Note: the PDK is modified. The flow below ran on ASAP7 with modified .lib files, in which the cells' delays, pin capacitances and power were randomly rescaled. The results are therefore not those of the original ASAP7. The other PDK files (.lef, .gds, wire RC) are unchanged.

[src/rtl/exu_oitf_pkg.sv]
// Shared sizing for the long-pipe outstanding instruction track FIFO.
package exu_oitf_pkg;
   localparam int OITF_DEPTH  = 4;
   localparam int ITAG_WIDTH  = $clog2(OITF_DEPTH);
   localparam int RFIDX_WIDTH = 5;
endpackage

[src/rtl/exu_oitf_ptr.sv]
// Circular pointer with wrap flag; the flag distinguishes full from empty.
module exu_oitf_ptr #(
   parameter int PTR_W = 2
) (
   input  logic             clk,
   input  logic             rst_n,
   input  logic             inc,
   output logic [PTR_W-1:0] ptr,
   output logic             flg
);
   logic [PTR_W-1:0] ptr_q, ptr_d;
   logic             flg_q, flg_d;

   // Depth is a power of two, so natural overflow is the wrap.
   always_comb begin
      ptr_d = ptr_q;
      flg_d = flg_q;
      if (inc) begin
         ptr_d = ptr_q + PTR_W'(1);
         flg_d = flg_q ^ (&ptr_q);
      end
   end

   always_ff @(posedge clk or negedge rst_n) begin
      if (!rst_n) begin
         ptr_q <= '0;
         flg_q <= 1'b0;
      end else begin
         ptr_q <= ptr_d;
         flg_q <= flg_d;
      end
   end

   assign ptr = ptr_q;
   assign flg = flg_q;
endmodule

[src/rtl/exu_oitf.sv]
// Outstanding instruction track FIFO: in-order alloc/retire of long-pipe itags
// plus RAW/WAW hazard detection against every in-flight entry.
module exu_oitf
   import exu_oitf_pkg::*;
#(
   parameter int DEPTH = OITF_DEPTH,
   parameter int PTR_W = ITAG_WIDTH,
   parameter int RF_W  = RFIDX_WIDTH
) (
   input  logic             clk,
   input  logic             rst_n,
   input  logic             dis_ena,
   output logic             dis_ready,
   output logic [PTR_W-1:0] dis_ptr,
   input  logic             disp_i_rdwen,
   input  logic [RF_W-1:0]  disp_i_rdidx,
   input  logic             disp_i_rs1en,
   input  logic [RF_W-1:0]  disp_i_rs1idx,
   input  logic             disp_i_rs2en,
   input  logic [RF_W-1:0]  disp_i_rs2idx,
   output logic             oitfrd_match_disprs1,
   output logic             oitfrd_match_disprs2,
   output logic             oitfrd_match_disprd,
   input  logic             oitf_ret_ena,
   output logic [PTR_W-1:0] oitf_ret_ptr,
   output logic             oitf_ret_rdwen,
   output logic [RF_W-1:0]  oitf_ret_rdidx,
   output logic             oitf_empty,
   output logic             oitf_full
);
   logic [PTR_W-1:0] alc_ptr, ret_ptr;
   logic             alc_flg, ret_flg;
   logic             alc_ena, ret_ena;

   logic [DEPTH-1:0]           ent_vld, ent_rdwen;
   logic [DEPTH-1:0][RF_W-1:0] ent_rdidx;
   logic [DEPTH-1:0]           m_rs1, m_rs2, m_rd;

   assign oitf_empty = (alc_ptr == ret_ptr) & (alc_flg == ret_flg);
   assign oitf_full  = (alc_ptr == ret_ptr) & (alc_flg != ret_flg);
   assign alc_ena    = dis_ena & ~oitf_full;
   assign ret_ena    = oitf_ret_ena & ~oitf_empty;

   exu_oitf_ptr #(.PTR_W(PTR_W)) u_alc_ptr (
      .clk(clk), .rst_n(rst_n), .inc(alc_ena), .ptr(alc_ptr), .flg(alc_flg)
   );

   exu_oitf_ptr #(.PTR_W(PTR_W)) u_ret_ptr (
      .clk(clk), .rst_n(rst_n), .inc(ret_ena), .ptr(ret_ptr), .flg(ret_flg)
   );

   for (genvar i = 0; i < DEPTH; i++) begin : g_ent
      logic            vld_q, vld_d, rdwen_q, rdwen_d;
      logic [RF_W-1:0] rdidx_q, rdidx_d;
      logic            set, clr;

      // Alloc and retire never target the same slot: that needs full or empty.
      assign set = alc_ena & (alc_ptr == PTR_W'(i));
      assign clr = ret_ena & (ret_ptr == PTR_W'(i));

      always_comb begin
         vld_d   = vld_q;
         rdwen_d = rdwen_q;
         rdidx_d = rdidx_q;
         if (set) begin
            vld_d   = 1'b1;
            rdwen_d = disp_i_rdwen;
            rdidx_d = disp_i_rdidx;
         end else if (clr) begin
            vld_d = 1'b0;
         end
      end

      always_ff @(posedge clk or negedge rst_n) begin
         if (!rst_n) begin
            vld_q   <= 1'b0;
            rdwen_q <= 1'b0;
            rdidx_q <= '0;
         end else begin
            vld_q   <= vld_d;
            rdwen_q <= rdwen_d;
            rdidx_q <= rdidx_d;
         end
      end

      assign ent_vld[i]   = vld_q;
      assign ent_rdwen[i] = rdwen_q;
      assign ent_rdidx[i] = rdidx_q;

      // A retiring entry still matches this cycle; conservative by design.
      assign m_rs1[i] = vld_q & rdwen_q & disp_i_rs1en & (rdidx_q == disp_i_rs1idx)
                        & (disp_i_rs1idx != '0);
      assign m_rs2[i] = vld_q & rdwen_q & disp_i_rs2en & (rdidx_q == disp_i_rs2idx)
                        & (disp_i_rs2idx != '0);
      assign m_rd[i]  = vld_q & rdwen_q & disp_i_rdwen & (rdidx_q == disp_i_rdidx)
                        & (disp_i_rdidx != '0);
   end

   assign oitfrd_match_disprs1 = |m_rs1;
   assign oitfrd_match_disprs2 = |m_rs2;
   assign oitfrd_match_disprd  = |m_rd;

   assign dis_ready      = ~oitf_full;
   assign dis_ptr        = alc_ptr;
   assign oitf_ret_ptr   = ret_ptr;
   assign oitf_ret_rdwen = ent_rdwen[ret_ptr] & ~oitf_empty;
   assign oitf_ret_rdidx = ent_rdidx[ret_ptr];

   logic unused_ok;
   assign unused_ok = ^ent_vld;
endmodule
[config.mk]
export PLATFORM = asap7
export DESIGN_NAME = exu_oitf
export DESIGN_NICKNAME = d
export VERILOG_FILES = /design/src/rtl/exu_oitf_pkg.sv /design/src/rtl/exu_oitf_ptr.sv /design/src/rtl/exu_oitf.sv
export SDC_FILE = /design/constraint.sdc
export NUM_CORES = 1
export LEC_CHECK = 0
export ABC_AREA = 1
export BUFFER_PORTS_ARGS = -buffer_cell BUFx2_ASAP7_75t_R
export CAP_MARGIN = 20
export CORE_MARGIN = 2
export CORE_UTILIZATION = 54
export CORNER = TC
export CTS_CLUSTER_SIZE = 16
export DETAILED_ROUTE_END_ITERATION = 10
export HOLD_SLACK_MARGIN = 5.0
export PLACE_DENSITY = 0.84
export SYNTH_ARGS = -nofsm -noshare
export SYNTH_HDL_FRONTEND = slang
export SYNTH_SLANG_ARGS = --single-unit
export TC_NLDM_LIB_FILES = /design/modified/asap7sc7p5t_AO_RVT_TT_nldm_211120.lib /design/modified/asap7sc7p5t_INVBUF_RVT_TT_nldm_220122.lib /design/modified/asap7sc7p5t_OA_RVT_TT_nldm_211120.lib /design/modified/asap7sc7p5t_SIMPLE_RVT_TT_nldm_211120.lib /design/modified/asap7sc7p5t_SEQ_RVT_TT_nldm_220123.lib
export TNS_END_PERCENT = 100
[constraint.sdc]
# times in ps, capacitances in fF
create_clock -name clk -period 250 [get_ports clk]
set_input_delay 37.5 -clock clk [delete_from_list [all_inputs] [get_ports clk]]
set_output_delay 37.5 -clock clk [all_outputs]
set_load 5 [all_outputs]
[asap7_excerpts/config.mk]
# From asap7/config.mk (excerpt)
# The design's config.mk overrides what is set with ?=.
export DONT_USE_CELLS          = *x1p*_ASAP7* *xp*_ASAP7*
export DONT_USE_CELLS          += SDF* ICG*
export PLACE_DENSITY ?= 0.60
export MIN_ROUTING_LAYER       ?= M2
export MIN_CLK_ROUTING_LAYER   ?= M4
export MAX_ROUTING_LAYER       ?= M7
[asap7_excerpts/tech.lef]
# From asap7/lef/asap7_tech_1x_201209.lef (excerpt)
LAYER M2
  TYPE ROUTING ;
  DIRECTION HORIZONTAL ;
  WIDTH 0.018 ;
  PITCH 0.045 0.036 ;
END M2
LAYER M3
  TYPE ROUTING ;
  DIRECTION VERTICAL ;
  PITCH 0.036 ;
  WIDTH 0.018 ;
END M3
LAYER M4
  TYPE ROUTING ;
  DIRECTION HORIZONTAL ;
  PITCH 0.048 ;
  WIDTH 0.024 ;
END M4
LAYER M5
  TYPE ROUTING ;
  DIRECTION VERTICAL ;
  PITCH 0.048 ;
  WIDTH 0.024 ;
END M5
LAYER M6
  TYPE ROUTING ;
  DIRECTION HORIZONTAL ;
  PITCH 0.064 ;
  WIDTH 0.032 ;
END M6
LAYER M7
  TYPE ROUTING ;
  DIRECTION VERTICAL ;
  PITCH 0.064 ;
  WIDTH 0.032 ;
  TYPE ROUTING ;
  DIRECTION VERTICAL ;
END M7
# From asap7/lef/asap7sc7p5t_28_R_1x_220121a.lef (excerpt)
SITE asap7sc7p5t
  CLASS CORE ;
  SIZE 0.054 BY 0.270 ;
END asap7sc7p5t
[asap7_excerpts/setRC.tcl]
# From asap7/setRC.tcl (excerpt)
# kohm/um and fF/um, for estimates until the routed wires are extracted.
set_layer_rc -layer M2 -resistance 4.62311E-02 -capacitance 1.84542E-01
set_layer_rc -layer M3 -resistance 3.63251E-02 -capacitance 1.53955E-01
set_layer_rc -layer M4 -resistance 2.03083E-02 -capacitance 1.89434E-01
set_layer_rc -layer M5 -resistance 1.93005E-02 -capacitance 1.71593E-01
set_layer_rc -layer M6 -resistance 1.18619E-02 -capacitance 1.76146E-01
set_layer_rc -layer M7 -resistance 1.25311E-02 -capacitance 1.47030E-01
set_wire_rc -signal -resistance 3.23151E-02 -capacitance 1.73323E-01
set_wire_rc -clock -resistance 5.13971E-02 -capacitance 1.44549E-01
[asap7_excerpts/modified/cells.lib]
/* modified .lib (not the original values) */
/* Excerpt of the modified library that the flow read. Cells: for some kinds of gate, the type with
   the most instances after synthesis of the first run. It also covers part of the worst setup path
   after synthesis of the first run. Delay tables are given for some arcs of that path, cut to the
   rows and columns near its slews and loads. Where several tables fit an arc's edges, the slowest
   sets its delay; tables that set no delay on this path are left out. The other tables are samples,
   cut to their first index points. All files have the units and conditions of the first. Other
   cells, attributes and tables are omitted. */
/* /design/modified/asap7sc7p5t_AO_RVT_TT_nldm_211120.lib (modified) */
library (asap7sc7p5t_AO_RVT_TT_nldm_211120) {
  delay_model : table_lookup;
  capacitive_load_unit (1,ff);
  leakage_power_unit : "1pW";
  time_unit : "1ps";
  voltage_unit : "1V";
  nom_voltage : 0.7;
  lu_table_template (delay_template_7x7_x1) {
    variable_1 : input_net_transition;
    variable_2 : total_output_net_capacitance;
  }
  cell (AOI21x1_ASAP7_75t_R) {
    area : 0.11664;
    leakage_power () {
      value : 81.2538;
    }
    pin (Y) {
      direction : output;
      function : "(!A1 * !B) + (!A2 * !B)";
      timing () {
        related_pin : "A2";
        timing_sense : negative_unate;
        timing_type : combinational;
        cell_rise (delay_template_7x7_x1) {
          index_1 ("5, 10");
          index_2 ("5.76, 11.52");
          values ( \
            "33.726, 58.8912", \
            "35.3454, 60.5195" \
          );
        }
      }
    }
    pin (A1) {
      direction : input;
      capacitance : 1.10139;
      rise_capacitance : 1.08784;
      fall_capacitance : 1.10139;
    }
    pin (A2) {
      direction : input;
      capacitance : 0.953656;
      rise_capacitance : 0.953656;
      fall_capacitance : 0.95284;
    }
    pin (B) {
      direction : input;
      capacitance : 1.12303;
      rise_capacitance : 1.12303;
      fall_capacitance : 1.12108;
    }
  }
}
/* /design/modified/asap7sc7p5t_INVBUF_RVT_TT_nldm_220122.lib (modified) */
library (asap7sc7p5t_INVBUF_RVT_TT_nldm_211120) {
  lu_table_template (delay_template_7x7_x1) {
    variable_1 : input_net_transition;
    variable_2 : total_output_net_capacitance;
  }
  cell (BUFx2_ASAP7_75t_R) {
    area : 0.0729;
    leakage_power () {
      value : 171.897;
    }
    pin (Y) {
      direction : output;
      function : "A";
    }
    pin (A) {
      direction : input;
      capacitance : 0.609078;
      rise_capacitance : 0.609078;
      fall_capacitance : 0.609022;
    }
  }
  cell (BUFx3_ASAP7_75t_R) {
    area : 0.08748;
    pin (Y) {
      direction : output;
      function : "A";
      timing () {
        related_pin : "A";
        timing_sense : positive_unate;
        timing_type : combinational;
        cell_fall (delay_template_7x7_x1) {
          index_1 ("20, 40");
          index_2 ("5.76, 11.52");
          values ( \
            "23.7769, 29.3047", \
            "29.2552, 34.948" \
          );
        }
      }
    }
    pin (A) {
      direction : input;
      capacitance : 0.717733;
      rise_capacitance : 0.717733;
      fall_capacitance : 0.717705;
    }
  }
  cell (INVx1_ASAP7_75t_R) {
    area : 0.04374;
    leakage_power () {
      value : 51.6704;
    }
    pin (Y) {
      direction : output;
      function : "!A";
      timing () {
        related_pin : "A";
        timing_sense : negative_unate;
        timing_type : combinational;
        cell_rise (delay_template_7x7_x1) {
          index_1 ("5, 10, 20");
          index_2 ("0.72, 1.44, 2.88");
          values ( \
            "6.21643, 8.85712, 14.018", \
            "7.82942, 10.4543, 15.5816", \
            "10.4339, 13.7417, 19.0481" \
          );
        }
      }
    }
    pin (A) {
      direction : input;
      capacitance : 0.632327;
      rise_capacitance : 0.632327;
      fall_capacitance : 0.63204;
    }
  }
}
/* /design/modified/asap7sc7p5t_OA_RVT_TT_nldm_211120.lib (modified) */
library (asap7sc7p5t_OA_RVT_TT_nldm_211120) {
  lu_table_template (delay_template_7x7_x1) {
    variable_1 : input_net_transition;
    variable_2 : total_output_net_capacitance;
  }
  cell (OAI21x1_ASAP7_75t_R) {
    area : 0.11664;
    leakage_power () {
      value : 126.077;
    }
    pin (Y) {
      direction : output;
      function : "(!A1 * !A2) + (!B)";
      timing () {
        related_pin : "A1";
        timing_sense : negative_unate;
        timing_type : combinational;
        cell_rise (delay_template_7x7_x1) {
          index_1 ("5, 10, 20");
          index_2 ("0.72, 1.44");
          values ( \
            "9.60839, 12.2587", \
            "11.0192, 13.6961", \
            "13.9455, 16.7614" \
          );
        }
      }
    }
    pin (A1) {
      direction : input;
      capacitance : 1.45724;
      rise_capacitance : 1.45724;
      fall_capacitance : 1.43714;
    }
    pin (A2) {
      direction : input;
      capacitance : 1.24777;
      rise_capacitance : 1.24777;
      fall_capacitance : 1.24767;
    }
    pin (B) {
      direction : input;
      capacitance : 1.6384;
      rise_capacitance : 1.6356;
      fall_capacitance : 1.6384;
    }
  }
}
/* /design/modified/asap7sc7p5t_SIMPLE_RVT_TT_nldm_211120.lib (modified) */
library (asap7sc7p5t_SIMPLE_RVT_TT_nldm_211120) {
  lu_table_template (delay_template_7x7_x1) {
    variable_1 : input_net_transition;
    variable_2 : total_output_net_capacitance;
  }
  power_lut_template (power_template_7x7_x1) {
    variable_1 : input_transition_time;
    variable_2 : total_output_net_capacitance;
  }
  cell (AND2x2_ASAP7_75t_R) {
    area : 0.08748;
    pin (Y) {
      direction : output;
      function : "(A * B)";
      timing () {
        related_pin : "A";
        timing_sense : positive_unate;
        timing_type : combinational;
        cell_fall (delay_template_7x7_x1) {
          index_1 ("10, 20");
          index_2 ("1.44, 2.88");
          values ( \
            "17.38, 19.963", \
            "20.3357, 22.8252" \
          );
        }
      }
    }
    pin (A) {
      direction : input;
      capacitance : 0.633157;
      rise_capacitance : 0.633157;
      fall_capacitance : 0.615835;
    }
    pin (B) {
      direction : input;
      capacitance : 0.689482;
      rise_capacitance : 0.689093;
      fall_capacitance : 0.689482;
    }
  }
  cell (AND3x1_ASAP7_75t_R) {
    area : 0.08748;
    leakage_power () {
      value : 127.965;
    }
    pin (Y) {
      direction : output;
      function : "(A * B * C)";
      internal_power () {
        related_pin : "C";
        rise_power (power_template_7x7_x1) {
          index_1 ("5, 10");
          index_2 ("0.72, 1.44, 2.88");
          values ( \
            "0.0999958, 0.104358, 0.109046", \
            "0.0967075, 0.10087, 0.105586" \
          );
        }
      }
    }
    pin (A) {
      direction : input;
      capacitance : 0.772579;
      rise_capacitance : 0.771724;
      fall_capacitance : 0.772579;
    }
    pin (B) {
      direction : input;
      capacitance : 0.72445;
      rise_capacitance : 0.72445;
      fall_capacitance : 0.708842;
    }
    pin (C) {
      direction : input;
      capacitance : 0.7235;
      rise_capacitance : 0.7235;
      fall_capacitance : 0.706453;
    }
  }
  cell (NAND2x1_ASAP7_75t_R) {
    area : 0.08748;
    leakage_power () {
      value : 101.271;
    }
    pin (Y) {
      direction : output;
      function : "(!A) + (!B)";
    }
    pin (A) {
      direction : input;
      capacitance : 1.0892;
      rise_capacitance : 1.0892;
      fall_capacitance : 1.04937;
    }
    pin (B) {
      direction : input;
      capacitance : 1.08936;
      rise_capacitance : 1.08773;
      fall_capacitance : 1.08936;
    }
  }
  cell (NAND2x2_ASAP7_75t_R) {
    area : 0.1458;
    pin (Y) {
      direction : output;
      function : "(!A) + (!B)";
      timing () {
        related_pin : "B";
        timing_sense : negative_unate;
        timing_type : combinational;
        cell_fall (delay_template_7x7_x1) {
          index_1 ("80, 160");
          index_2 ("5.76, 11.52");
          values ( \
            "37.6635, 54.1536", \
            "48.3817, 70.7819" \
          );
        }
      }
    }
    pin (A) {
      direction : input;
      capacitance : 2.11425;
      rise_capacitance : 2.11425;
      fall_capacitance : 2.03229;
    }
    pin (B) {
      direction : input;
      capacitance : 2.24347;
      rise_capacitance : 2.24195;
      fall_capacitance : 2.24347;
    }
  }
  cell (NOR2x1_ASAP7_75t_R) {
    area : 0.08748;
    leakage_power () {
      value : 95.1928;
    }
    pin (Y) {
      direction : output;
      function : "(!A * !B)";
      timing () {
        related_pin : "A";
        timing_sense : negative_unate;
        timing_type : combinational;
        cell_rise (delay_template_7x7_x1) {
          index_1 ("5, 10, 20");
          index_2 ("0.72, 1.44");
          values ( \
            "9.02126, 11.7484", \
            "10.4828, 13.2314", \
            "12.8032, 15.8618" \
          );
        }
      }
    }
    pin (A) {
      direction : input;
      capacitance : 1.20163;
      rise_capacitance : 1.15649;
      fall_capacitance : 1.20163;
    }
    pin (B) {
      direction : input;
      capacitance : 1.22062;
      rise_capacitance : 1.22062;
      fall_capacitance : 1.21765;
    }
  }
  cell (OR3x1_ASAP7_75t_R) {
    area : 0.08748;
    leakage_power () {
      value : 76.0656;
    }
    pin (Y) {
      direction : output;
      function : "(A) + (B) + (C)";
      timing () {
        related_pin : "A";
        timing_sense : positive_unate;
        timing_type : combinational;
        cell_rise (delay_template_7x7_x1) {
          index_1 ("5, 10, 20");
          index_2 ("0.72, 1.44");
          values ( \
            "12.7725, 15.7104", \
            "14.3812, 17.3135", \
            "17.1412, 20.0806" \
          );
        }
      }
    }
    pin (A) {
      direction : input;
      capacitance : 0.597424;
      rise_capacitance : 0.597424;
      fall_capacitance : 0.595306;
    }
    pin (B) {
      direction : input;
      capacitance : 0.558593;
      rise_capacitance : 0.54716;
      fall_capacitance : 0.558593;
    }
    pin (C) {
      direction : input;
      capacitance : 0.558881;
      rise_capacitance : 0.546383;
      fall_capacitance : 0.558881;
    }
  }
  cell (TIEHIx1_ASAP7_75t_R) {
    area : 0.04374;
    leakage_power () {
      value : 0.938211;
    }
    pin (H) {
      direction : output;
      function : "1";
    }
  }
  cell (XOR2x2_ASAP7_75t_R) {
    area : 0.16038;
    leakage_power () {
      value : 220.151;
    }
    pin (Y) {
      direction : output;
      function : "(A * !B) + (!A * B)";
      timing () {
        related_pin : "A";
        timing_sense : negative_unate;
        timing_type : combinational;
        when : "B";
        cell_rise (delay_template_7x7_x1) {
          index_1 ("40, 80");
          index_2 ("1.44, 2.88");
          values ( \
            "32.5213, 35.4488", \
            "38.2819, 41.1941" \
          );
        }
      }
      internal_power () {
        related_pin : "B";
        when : "!A";
        rise_power (power_template_7x7_x1) {
          index_1 ("5, 10, 20");
          index_2 ("1.44, 2.88");
          values ( \
            "0.308972, 0.318635", \
            "0.304599, 0.314796", \
            "0.30025, 0.309329" \
          );
        }
      }
    }
    pin (A) {
      direction : input;
      capacitance : 1.18788;
      rise_capacitance : 1.0825;
      fall_capacitance : 1.18788;
    }
    pin (B) {
      direction : input;
      capacitance : 1.25392;
      rise_capacitance : 1.25392;
      fall_capacitance : 1.24399;
    }
  }
}
/* /design/modified/asap7sc7p5t_SEQ_RVT_TT_nldm_220123.lib (modified) */
library (asap7sc7p5t_SEQ_RVT_TT_nldm_220123) {
  lu_table_template (delay_template_7x7) {
    variable_1 : input_net_transition;
    variable_2 : total_output_net_capacitance;
  }
  power_lut_template (passive_power_template_7x1) {
    variable_1 : input_transition_time;
  }
  cell (DFFASRHQNx1_ASAP7_75t_R) {
    area : 0.37908;
    leakage_power () {
      value : 187.561;
    }
    pin (QN) {
      direction : output;
      function : "IQN";
      timing () {
        related_pin : "CLK";
        timing_sense : non_unate;
        timing_type : rising_edge;
        cell_fall (delay_template_7x7) {
          index_1 ("5, 10, 20");
          index_2 ("0.72, 1.44, 2.88");
          values ( \
            "49.7005, 55.2263, 63.8553", \
            "51.3264, 56.865, 65.4981", \
            "54.5159, 60.0561, 68.6909" \
          );
        }
      }
    }
    pin (CLK) {
      direction : input;
      capacitance : 0.555479;
      rise_capacitance : 0.555479;
      fall_capacitance : 0.553315;
      internal_power () {
        when : "(!D * !RESETN * !SETN * !QN)";
        rise_power (passive_power_template_7x1) {
          index_1 ("5, 10, 20");
          values ( \
            "0.328427, 0.324853, 0.31885" \
          );
        }
      }
    }
    pin (D) {
      direction : input;
      capacitance : 0.674015;
      rise_capacitance : 0.674015;
      fall_capacitance : 0.670506;
    }
    pin (RESETN) {
      direction : input;
      capacitance : 0.887748;
      rise_capacitance : 0.887748;
      fall_capacitance : 0.884789;
    }
    pin (SETN) {
      direction : input;
      capacitance : 1.29534;
      rise_capacitance : 1.29269;
      fall_capacitance : 1.29534;
    }
    ff (IQN,IQNN) {
      clear : "!SETN";
      clocked_on : "CLK";
      next_state : "!D";
      preset : "!RESETN";
    }
  }
}
Results with the modified .lib:
* Word-level counts from Yosys, hierarchy flattened
Cells that the tools add are included.
** Storage, ports and cells
- Word-level logic and storage cells :: 123
- Register bits after elaboration :: 34
- Output and inout bits :: 16
- Bits of input ports :: 22
** Cells by class
- Bitwise logic cells :: 57
- Reduce and logical (&&, ||, !) cells :: 14
- Eq/ne operators :: 21
- Magnitude comparators :: 1
- Mux-type cells :: 12
- Add/sub/neg operators :: 2
** Operators with widths (count)
- $eq A5 B5 Y1 :: 12
- $and A1 B1 Y1 :: 53
- $reduce_bool A5 Y1 :: 3
- $reduce_or A4 Y1 :: 3
- $bmux W5 S2 :: 1
- $mux W1 :: 9
- $eq A2 B2 Y1 const B :: 4
- $reduce_bool A2 Y1 :: 4
- $mux W5 :: 1
- $add A2 B1 Y2 const B :: 2
- $eq A2 B1 Y1 const B :: 2
- $logic_not A2 Y1 :: 2
- $reduce_and A2 Y1 :: 2
- $lt A2 B3 Y1 const B :: 1
- $bmux W1 S2 :: 1
- $eq A2 B2 Y1 :: 1
- $not A1 Y1 :: 2
- $xor A1 B1 Y1 :: 2
- $eq A1 B1 Y1 :: 1
- $ne A1 B1 Y1 :: 1

* Depth between registers and ports, before layout
Gate-level depths: netlist of the first run.
- Depth in word-level cells :: 7
- Mapped depth :: 7
- Depth with buffers taken out :: 6

* Cells and area by module
From an unflattened synthesis of the first run, not the netlist that was laid out.
** Second synthesis, totals
- Cells, all modules :: 365
- Area, all modules :: 46.248 um2
** By module, submodules not included
- exu_oitf :: instances 1, cells each 341, sequential area each 10.614 um2, area each 42.107 um2
- exu_oitf_ptr :: instances 2, cells each 12, sequential area each 1.137 um2, area each 2.070 um2

* Worst setup path before layout of the first run
No wires, ideal clock.
- Path kind :: flip-flop to flip-flop
- Start :: register u_ret_ptr.ptr_q[1], in the netlist u_ret_ptr.ptr[1]
- End :: register u_alc_ptr.flg_q, in the netlist u_alc_ptr.flg
- Arrival time :: 254.1 ps
- Path buffers :: 1
- Library setup time :: 17.8 ps
- Clock period less this slack :: 271.9 ps
- Stages on the path, launching flop included :: 7
- Path slack :: -21.9 ps
- Cells stage by stage :: DFFASRHQNx1 > BUFx3 > XNOR2x1 > AND2x2 > AOI21x1 > NAND2x2 > XOR2x2
** On the way
- Cells in the longest elaborated chain, start to end :: 4
** RTL lines
- from (decl) :: RTL line exu_oitf_ptr.sv:11 : logic [PTR_W-1:0] ptr_q, ptr_d;
- from (signal assigned) :: RTL line exu_oitf_ptr.sv:29 : ptr_q <= ptr_d;
- $eq A2 B2 Y1 :: RTL line exu_oitf.sv:40 : assign oitf_full = (alc_ptr == ret_ptr) & (alc_flg != ret_flg);
- $and A1 B1 Y1 :: RTL line exu_oitf.sv:40
- $not A1 Y1 :: RTL line exu_oitf.sv:41 : assign alc_ena = dis_ena & ~oitf_full;
- $and A1 B1 Y1 :: RTL line exu_oitf.sv:41
- to (signal assigned) :: RTL line exu_oitf_ptr.sv:30 : flg_q <= flg_d;
- to (decl) :: RTL line exu_oitf_ptr.sv:12 : logic flg_q, flg_d;
Every way passes these cells.
A chain may end at the register's enable or synchronous reset.

* Final worst setup path of the first run
- Start :: register g_ent[2].rdidx_q[4]
- End :: output port oitfrd_match_disprd
** On the way
- Cells in the longest elaborated chain, start to end :: 4
** RTL lines
- from (decl) :: RTL line exu_oitf.sv:54 : logic [RF_W-1:0] rdidx_q, rdidx_d;
- from (signal assigned) :: RTL line exu_oitf.sv:82 : rdidx_q <= rdidx_d;
- $eq A5 B5 Y1 :: RTL line exu_oitf.sv:95 : assign m_rd[i] = vld_q & rdwen_q & disp_i_rdwen & (rdidx_q == disp_i_rdidx)
- $and A1 B1 Y1 :: RTL line exu_oitf.sv:95
- $and A1 B1 Y1 :: RTL line exu_oitf.sv:96 : & (disp_i_rdidx != '0);
- $reduce_or A4 Y1 :: RTL line exu_oitf.sv:101 : assign oitfrd_match_disprd = |m_rd;
- to (decl) :: RTL line exu_oitf.sv:23 : output logic oitfrd_match_disprd,
Every way passes these cells.

* Use of the excerpt's cells after synthesis of the first run
** Cells by type
- XOR2x2 :: count 63, area 10.104 um2
- AND3x1 :: count 49, area 4.287 um2
- INVx1 :: count 36, area 1.575 um2
- DFFASRHQNx1 :: count 34, area 12.889 um2
- AOI21x1 :: count 28, area 3.266 um2
- NOR2x1 :: count 28, area 2.449 um2
- BUFx2 :: count 26, area 1.895 um2
- AND2x2 :: count 25, area 2.187 um2
- OR3x1 :: count 7, area 0.612 um2
- OAI21x1 :: count 6, area 0.700 um2
- NAND2x1 :: count 6, area 0.525 um2
- NAND2x2 :: count 2, area 0.292 um2
- BUFx3 :: count 2, area 0.175 um2
- TIEHIx1 :: count 1, area 0.044 um2
- other types (11) :: count 35, area 4.141 um2
- all cells :: count 348, area 45.140 um2

* Slew, load and delay along the worst setup path after synthesis of the first run
No wires, ideal clock.
** Launch
- Path kind :: flip-flop to flip-flop
- Launch clock arrival :: 0.0 ps
** Arc by arc
- DFFASRHQNx1 :: pins CLK->QN, edge in and out rise->fall, input slew 0.0 ps, fanout 1, load 0.72 fF, arc delay 48.1 ps
- BUFx3 :: pins A->Y, edge in and out fall->fall, input slew 20.1 ps, fanout 8, load 7.43 fF, arc delay 25.4 ps
- XNOR2x1 :: pins A->Y, edge in and out fall->fall, input slew 18.0 ps, fanout 3, load 2.16 fF, arc delay 20.3 ps
- AND2x2 :: pins A->Y, edge in and out fall->fall, input slew 17.6 ps, fanout 1, load 0.95 fF, arc delay 18.8 ps
- AOI21x1 :: pins A2->Y, edge in and out fall->rise, input slew 6.8 ps, fanout 10, load 10.79 fF, arc delay 56.3 ps
- NAND2x2 :: pins B->Y, edge in and out rise->fall, input slew 111.2 ps, fanout 8, load 8.54 fF, arc delay 50.9 ps
- XOR2x2 :: pins A->Y, edge in and out fall->rise, input slew 63.5 ps, fanout 1, load 0.67 fF, arc delay 34.4 ps
** At the end point
- Arrival time :: 254.1 ps
- Required time :: 232.2 ps
- Path slack :: -21.9 ps

Results with the modified .lib:
==> run metrics, run 1 <==
status=finished, violations left; failing checks=negative setup slack; Cell variety after synth=25; Final Slew Violations=0; GRT Residual Overflow=0; Clock Latency Late Sink=47 ps; GR Util All Layers=0.0747; Reg area=12.9 sq um; share of layout cells above drive strength 1=0.479; slowest stage delay, CP=82 ps; final setup margin=-40.4 ps; family with the most delay on the worst path=flip-flops; Synth top area share=0.286; root buffer cell=BUFx2; Worst Tran Pin Value=162 ps; pre-CTS WS=-12.2 ps; die width=13.1 um; Post-DP HPWL=815 um; PD cells=42600 nW/um^2; Worst Setup End Kind=output port; #FFs+latches synth=34; Sw Share=0.362; Hold Violations, Final=0; First DRT Iteration DRCs=112; fillers=364; setup TNS=-964 ps; Die Area=173 sq um; first-pass GRT wire length=1680 um; R2R depth=10; Mapped Area=45.1 sq um; Die Ht=13.1 um; Rel. slew slack=0.494; Placed Area=51.2 sq um; WL final=1120 um; I/O Pins=38; Period minus WS final=290 ps; Reg2Reg Launch Point=u_ret_ptr.ptr[0]; Crit Path Class=reg2out; Worst IR Drop VDD=11.8 mV; Final #Nets=484; Vias=3601; crit share post-route=1.16; clock skew=4.65 ps; cells after synthesis=348; r2r endpoint=g_ent[3].rdidx_q[0]; CTS Buf Count=5; remaining antenna violation count after routing=0; DR vias/cell=6.81; Area growth, synth to finish=29.9%; Core ar.=80.8 sq um; CTS tree=built; clk sinks=34; register area share after synthesis=0.286; clock share of power=0.048; CP bufs+invs=1; leading area contributor after synthesis=DFFASRHQNx1; wire length per cell=2.12 um; slowest CP cell=DFFASRHQNx1; Initial Util=0.558; crit path max fanout=4; clk buf depth=2; R2R Setup Slk=-31 ps; drt drc=0; sequential share of power=0.166; area occupied by multi-input gates=29.7 sq um; FP Rows=33; ys flop type=DFFASRHQNx1; sw power=905 uW; Clock transition at path regs=32 ps; critical path arrival=253 ps; 1st-pass router iterations=4; H-tree depth=2; most common cell after layout, fill and taps aside=XOR2x2; leakage power=48.6 nW; Syn Area/Cell=0.130 sq um; warning count from the yosys run=1; Core Util, Final=0.726; RSZ-0062 raised after global routing=true; commonest non-fill, non-tap cells in the layout=XOR2x2 (63), BUFx3 (52), AND3x1 (45); Hold Crit Class=in2async; vias in the first global route=3143; CP cell instances=XOR2x2, AND2x2, AND4x1, NOR2x1, AOI21x1, BUFx3; fin area=58.7 sq um; Comb power frac=0.786; RePlAce Congestion=0.568; Fmax achieved=3.44 GHz; startpoint types=register; largest net degree at the start of global routing=35; n_diodes=0; IO buf count=37; Int Pwr=1.59 mW; Synth async-reset ratio=1.00; synth top area cells=DFFASRHQNx1 (29%), XOR2x2 (22%), AND3x1 (9.5%), AOI21x1 (7.2%), NOR2x1 (5.4%); max_cap viols=0; cts hold-fix bufs=0; Final Power=2.50 mW; Final setup viols=43; required time of the critical path=213 ps
## per-stage QoR
stage          hold WS [ps]  cells
2_1_floorplan          17.4    381
3_5_place_dp           57.2    478
4_1_cts                13.6    510
3_3_place_gp           55.4    478
5_1_grt                12.9    529
6_report               7.24    529
## cell usage after synthesis (all sizes together) (3+ instances only)
cell type	instances
XOR2	63
AND3	49
INV	36
DFFASRHQN	34
AOI21	28
BUF	28
NOR2	28
AND2	25
AND4	17
NAND2	8
OR3	7
OAI21	6
XNOR2	4
AO22	3
## cells by family (layout without fill, tap and decap cells)
logic type / after synthesis / after routing / share of synthesized area
flops: 34 / 34 / 0.286
buf+inv: 64 / 146 / 0.0807
xor+xnor: 67 / 67 / 0.238
compound gates: 43 / 43 / 0.112
other cells: 1 / 34 / 0.000969
simple gates: 139 / 139 / 0.282
## worst register-to-register path, stage delays in order, from the launching register on
cell         delay, ps
DFFASRHQNx1         62
BUFx6f              19
BUFx6f              15
XNOR2x2             31
BUFx6f              17
AND2x4              15
AOI21x1             16
BUFx6f              26
NAND2x2             27
BUFx6f              24
AOI21x1             12
## registers in the layout, indices dropped and copies added, names as in the netlist
signal	flops
u_alc_ptr.ptr	2
u_ret_ptr.flg	1
u_alc_ptr.flg	1
g_ent.rdidx_q	20
u_ret_ptr.ptr	2
g_ent.vld_q	4
g_ent.rdwen_q	4
## power groups by stage
stage	clock network [mW]	logic, mW	registers [mW]
final	0.121	1.96	0.414
after global placement	0	1.36	0.479
after detailed placement	0	1.37	0.483
after CTS	0.120	1.74	0.444
after floorplan	0	1.14	0.457
after global routing	0.124	2.01	0.419
## timing repair
action / in CTS / in global routing
pin swaps: 20 / 16
setup endpoints to repair: 24 / 45
gates resized for setup: 51 / 20
gates cloned: 0 / 1
setup buffers: 24 / 19
## final cells by class
cell class / instances / area share
Multi-Input combinational cell: 249 / 0.506
Sequential cell: 34 / 0.220
Timing Repair Buffer: 102 / 0.176
Tap cell: 66 / 0.0328
Inverter: 36 / 0.0291
Tie cell: 34 / 0.0254
Clock buffer: 7 / 0.00945
Clock inverter: 1 / 0.00124
## worst max path at each step
stage,from,endpoint,cells past startpoint
final,g_ent[2].rdidx_q[4],oitfrd_match_disprd,6
after global routing,g_ent[2].rdidx_q[4],oitfrd_match_disprd,6
after CTS,g_ent[1].rdidx_q[1],oitfrd_match_disprd,7
after detailed placement,u_alc_ptr.ptr[1],u_alc_ptr.flg,4
after global placement,u_alc_ptr.ptr[1],u_alc_ptr.flg,4
after floorplan,u_ret_ptr.ptr[1],u_alc_ptr.flg,6
## layer usage
layer  up-vias  share of wire  wire length (um)  track usage
M3         272           0.51               574        0.155
M7           -              0                 0            0
M6           0              0                 0            0
M5           0          0.025                28       0.0164
M4          29           0.12               133       0.0209
M2        1984           0.34               385        0.167
M1        1316              -                 -            -
Power figures use the tool's default switching activity.
==> inputs of run 2 (changes only) <==
- CORE_MARGIN: 2 -> default
Results with the modified .lib:
==> run 2 against run 1 <==
  * Largest power group unchanged
  * Critical path type unchanged
  * Clock-buffer cell count stayed put
  * Final area is 1.2% higher
  * Via count is 2.4% higher
  * Critical endpoint unchanged
  * Critical path depth stayed put
  * Non-clock buffer count is 6 higher
  * Routed wire length is 3.1% higher
  * Maximum frequency hardly changed
  * The flow still finishes with violations (negative setup slack)
  * Sequential power hardly changed
  * Clock power is 52% higher
  * Clock skew is 1.7 ps higher
==> run metrics, run 2 (synthesis results as in run 1) <==
required time of the critical path=213 ps (about the same); Final Power=2.61 mW (+4.3%); root buffer cell=BUFx2; GR Util All Layers=0.105 (+0.0304); Reg area=12.9 sq um (unchanged); n_diodes=0 (unchanged); top flop regs=g_ent.rdidx_q x20, g_ent.rdwen_q x4, g_ent.vld_q x4; Period minus WS final=290 ps (-0.157 ps); crit path max fanout=4 (unchanged); most common cell after layout, fill and taps aside=XOR2x2; clk buf depth=2 (unchanged); critical path arrival=253 ps (about the same); FP Rows=33 (unchanged); DR vias/cell=6.89 (+1.2%); First DRT Iteration DRCs=83 (-26%); PD cells=43900 nW/um^2 (+3.0%); Clock transition at path regs=36 ps (+4 ps); CTS Buf Count=5 (unchanged); Worst Tran Pin Value=153 ps (-9.04 ps); Hold Violations, Final=0 (unchanged); Fmax achieved=3.45 GHz (about the same); first-pass GRT wire length=1640 um (-2.7%); cts hold-fix bufs=0 (unchanged); die width=11.1 um (-15%); Crit Path Class=reg2out; GRT Residual Overflow=0 (unchanged); Post-DP HPWL=797 um (-2.3%); Most flops, register=g_ent.rdidx_q; Vias=3686 (+2.4%); Core Util, Final=0.734 (+0.00884); setup TNS=-849 ps (+115 ps); Hold Crit Class=in2async; CTS tree=built; status=finished, violations left; Worst Setup End Kind=output port; Final setup viols=42 (-2.3%); Worst IR Drop VDD=12.5 mV (+5.9%); Reg2Reg Launch Point=u_ret_ptr.ptr[1]; max reg flops=20 (unchanged); RePlAce Congestion=0.581 (+2.4%); IO buf count=37 (unchanged); remaining antenna violation count after routing=0 (unchanged); Clock Latency Late Sink=49 ps (+2 ps); WL final=1160 um (+3.1%); Core ar.=80.8 sq um (unchanged); fillers=361 (-0.82%); area occupied by multi-input gates=29.4 sq um (-0.79%); max_cap viols=0 (unchanged); H-tree depth=2 (unchanged); Die Ht=11.1 um (-15%); Final #Nets=490 (+1.2%); commonest non-fill, non-tap cells in the layout=XOR2x2 (63), BUFx3 (59), AND3x1 (47); 1st-pass router iterations=2 (-2); Die Area=124 sq um (-28%); failing checks=negative setup slack; drt drc=0 (unchanged); Area growth, synth to finish=31.5%; crit share post-route=1.16 (about the same); share of layout cells above drive strength 1=0.484 (+0.00453); Rel. slew slack=0.522 (+0.0283); largest net degree at the start of global routing=35 (unchanged); Final Slew Violations=0 (unchanged); final setup margin=-40.3 ps (+0.157 ps); RSZ-0062 raised after global routing=true; startpoint types=register; leakage power=49.6 nW (+2.0%); CP Launch Point=g_ent[2].rdidx_q[4]; clock skew=6.37 ps (+1.73 ps); wire length per cell=2.16 um (+2.0%); vias in the first global route=3341 (+6.3%); I/O Pins=38 (unchanged); Initial Util=0.558 (unchanged); clk sinks=34 (unchanged)
-- run 2: timing repair --
action	in CTS	in global routing
gates cloned	1	3
setup buffers	25	21
hold endpoints to repair	0	0
pin swaps	21	17
gates resized for setup	44	29
setup endpoints to repair	14	43
-- run 2: layout make-up --
class,count,area share
clock buffers,7,0.0155
clock inverters,1,0.00123
inverters,36,0.0297
multi-input cells,249,0.496
flip-flops and latches,34,0.217
well taps,66,0.0324
tie cells,34,0.0250
repair buffers,108,0.183
-- run 2: worst paths after layout --
kind | to | slack (ps) | cells after the start
setup / recovery | oitfrd_match_disprd | -40 | 6
setup reg to reg | g_ent[3].vld_q | -32 | 9
hold reg to reg | g_ent[3].rdwen_q | 55 | 1
max in group asynchronous | g_ent[3].rdwen_q | 204 | 1
hold / removal | u_alc_ptr.ptr[1] | 8 | 1
min in group clk | g_ent[0].vld_q | 20 | 3
-- run 2: metrics by stage --
| step | setup WS (ps) | cell area (sq um) | std cells | hold slack (ps) |
|---|---|---|---|---|
| 2_1_floorplan | -13.0 | 46.6 | 381 | 17.4 |
| 3_3_place_gp | 4.80 | 51.3 | 479 | 56.8 |
| 3_5_place_dp | 2.24 | 51.3 | 479 | 58.4 |
| 4_1_cts | -42.7 | 56.1 | 512 | 13.1 |
| 5_1_grt | -47.3 | 59.4 | 535 | 12.2 |
| 6_report | -40.3 | 59.4 | 535 | 8.47 |
-- run 2: power breakdown --
group	switching, mW	leakage (nW)	internal [mW]
Clock	0.0672	1.58	0.117
Sequential	0.0616	4.15	0.351
Combinational	0.801	43.9	1.21
-- run 2: routing by layer --
metal,vias to the layer above,part of all wire,wire [um],global-route usage
M1,1328,-,-,-
M4,41,0.12,136,0.0193
M6,0,0,0,0
M3,317,0.53,616,0.240
M7,-,0,0,0
M5,0,0.028,32,0.0210
M2,2000,0.32,371,0.223
-- run 2: critical path, stage by stage, from the launching register on --
cell	delay (ps)
DFFASRHQNx1	83
XOR2x2	33
AND2x2	15
AND4x1	24
NOR2x1	12
AOI21x1	15
BUFx3	22
==> inputs of run 3 (changes only) <==
- CORE_UTILIZATION: 54 -> 64
- PLACE_DENSITY: 0.84 -> 0.92
- clock period: 250 -> 360 ps (I/O delays scaled with it)
Results with the modified .lib:
==> run 3 against run 2 <==
  * The flow now finishes without violations
  * Utilization grew 0.42 points
  * Clock skew shrank 2.2 ps
  * Flip-flop and latch count unchanged
  * Global-route usage grew 0.59 points
  * Sequential power decreased by 15%
  * Critical path type unchanged
  * Largest cell class unchanged
  * Highest routed layer unchanged
==> run metrics, run 3 (synthesis results as in run 1) <==
GRT Residual Overflow=0 (unchanged); crit path max fanout=7 (+3); final setup margin=11.6 ps (+51.9 ps); pre-CTS WS=68.0 ps (+65.7 ps); Hold Crit Class=in2async; DR vias/cell=6.92 (+0.44%); Period minus WS final=348 ps; WL final=975 um (-16%); top flop regs=g_ent.rdidx_q x20, g_ent.rdwen_q x4, g_ent.vld_q x4; most common cell after layout, fill and taps aside=XOR2x2; PD cells=26200 nW/um^2 (-40%); share of layout cells above drive strength 1=0.357 (-0.127); Vias=3204 (-13%); status=finished, final reports clean; Die Area=108 sq um (-13%); Clock Latency Late Sink=45 ps (-4 ps); Final setup viols=0 (-100%); crit share post-route=0.968; Fmax achieved=2.87 GHz; R2R depth=5 (-4); Crit Path Class=reg2out; cts hold-fix bufs=0 (unchanged); clk sinks=34 (unchanged); Worst Setup End Kind=output port; Post-DP HPWL=773 um (-3.0%); Worst Tran Pin Value=148 ps (-5.03 ps); Most flops, register=g_ent.rdidx_q; die width=10.4 um (-6.7%); Reg area=12.9 sq um (unchanged); PostCTS Resize Cnt=0 (-100%); Final Slew Violations=0 (unchanged); CTS tree=built; Rel. slew slack=0.538 (+0.0157); wire length per cell=2.11 um (-2.6%); clock skew=4.13 ps (-2.24 ps); Area growth, synth to finish=10.9%; Worst IR Drop VDD=6.44 mV (-49%); CTS Buf Count=5 (unchanged); n_diodes=0 (unchanged); worst hold slack=27.5 ps (+19.0 ps); RSZ-0062 raised after global routing=false; Initial Util=0.666 (+0.107); drt drc=0 (unchanged); startpoint types=register; clk buf depth=2 (unchanged); setup TNS=0 ps (+849 ps); max_cap viols=0 (unchanged); Hold Violations, Final=0 (unchanged); largest net degree at the start of global routing=35 (unchanged); commonest non-fill, non-tap cells in the layout=XOR2x2 (63), AND3x1 (49), BUFx2 (43); fillers=356 (-1.4%); IO buf count=37 (unchanged); required time of the critical path=306 ps (+93 ps); Clock transition at path regs=31 ps (-5 ps); critical path arrival=294 ps (+42 ps); Die Ht=10.4 um (-6.7%); 1st-pass router iterations=4 (+2); max reg flops=20 (unchanged); leakage power=33.0 nW (-33%); vias in the first global route=2945 (-12%); First DRT Iteration DRCs=106 (+28%); H-tree depth=2 (unchanged); I/O Pins=38 (unchanged); RePlAce Congestion=0.599 (+3.0%); FP Rows=30 (-9.1%); Core ar.=67.8 sq um (-16%); first-pass GRT wire length=1500 um (-8.4%); GR Util All Layers=0.111 (+0.00592); root buffer cell=BUFx2; number of setup buffers added after CTS=0 (-100%); Final #Nets=424 (-13%); remaining antenna violation count after routing=0 (unchanged); area occupied by multi-input gates=28.6 sq um (-3.0%)
[run 3: cell types whose count changed in the layout (fill, tap and decap cells not counted), moves of 3 or more]
cell,before,now
INVx1,29,36
NOR2x1,25,28
BUFx6f,19,1
BUFx2,29,43
BUFx12f,3,0
NOR2x2,3,0
INVx2,3,0
BUFx3,59,4
[run 3: cell type report]
type,instances,area share
Tap cell,60,0.0349
Sequential cell,34,0.257
Tie cell,34,0.0297
Timing Repair Buffer,42,0.0638
Clock buffer,7,0.0111
Clock inverter,1,0.00146
Inverter,36,0.0314
Multi-Input combinational cell,249,0.570
[run 3: power breakdown]
group          switching, mW  internal, mW  total, mW
clock network         0.0417        0.0391     0.0808
registers              0.107         0.245      0.352
logic                  0.398         0.481      0.879
total                  0.546         0.765       1.31
[run 3: worst paths after layout]
path	startpoint	to	slack, ps
setup / recovery	u_ret_ptr.ptr[0]	oitf_ret_rdidx[4]	12
hold / removal	rst_n	g_ent[2].rdidx_q[3]	27
setup reg to reg	u_alc_ptr.ptr[0]	g_ent[2].rdidx_q[3]	68
hold reg to reg	g_ent[2].vld_q	g_ent[2].vld_q	56
max in group asynchronous	rst_n	g_ent[1].rdidx_q[3]	296
min in group clk	oitf_ret_ena	g_ent[0].vld_q	41
[run 3: metal layers]
layer,wire length [um],track usage,vias to the layer above
M3,509,0.240,276
M6,0,0,0
M5,25,0.0269,0
M2,321,0.245,1709
M4,118,0.0237,21
M1,-,-,1198
M7,0,0,-
[run 3: metrics by stage]
step | std cells | area [sq um] | power, mW | util
final | 463 | 50.1 | 1.31 | 0.739
after detailed placement | 455 | 49.5 | 1.23 | 0.729
after CTS | 463 | 50.1 | 1.31 | 0.739
after global routing | 463 | 50.1 | 1.34 | 0.739
after global placement | 455 | 49.5 | 1.22 | 0.729
after floorplan | 381 | 46.6 | 1.11 | -
[run 3: critical path: stages, from the launching register on]
cell,delay [ps]
DFFASRHQNx1,77
INVx1,43
NOR2x1,28
INVx1,34
OAI21x1,14
OR3x1,29
BUFx2,24
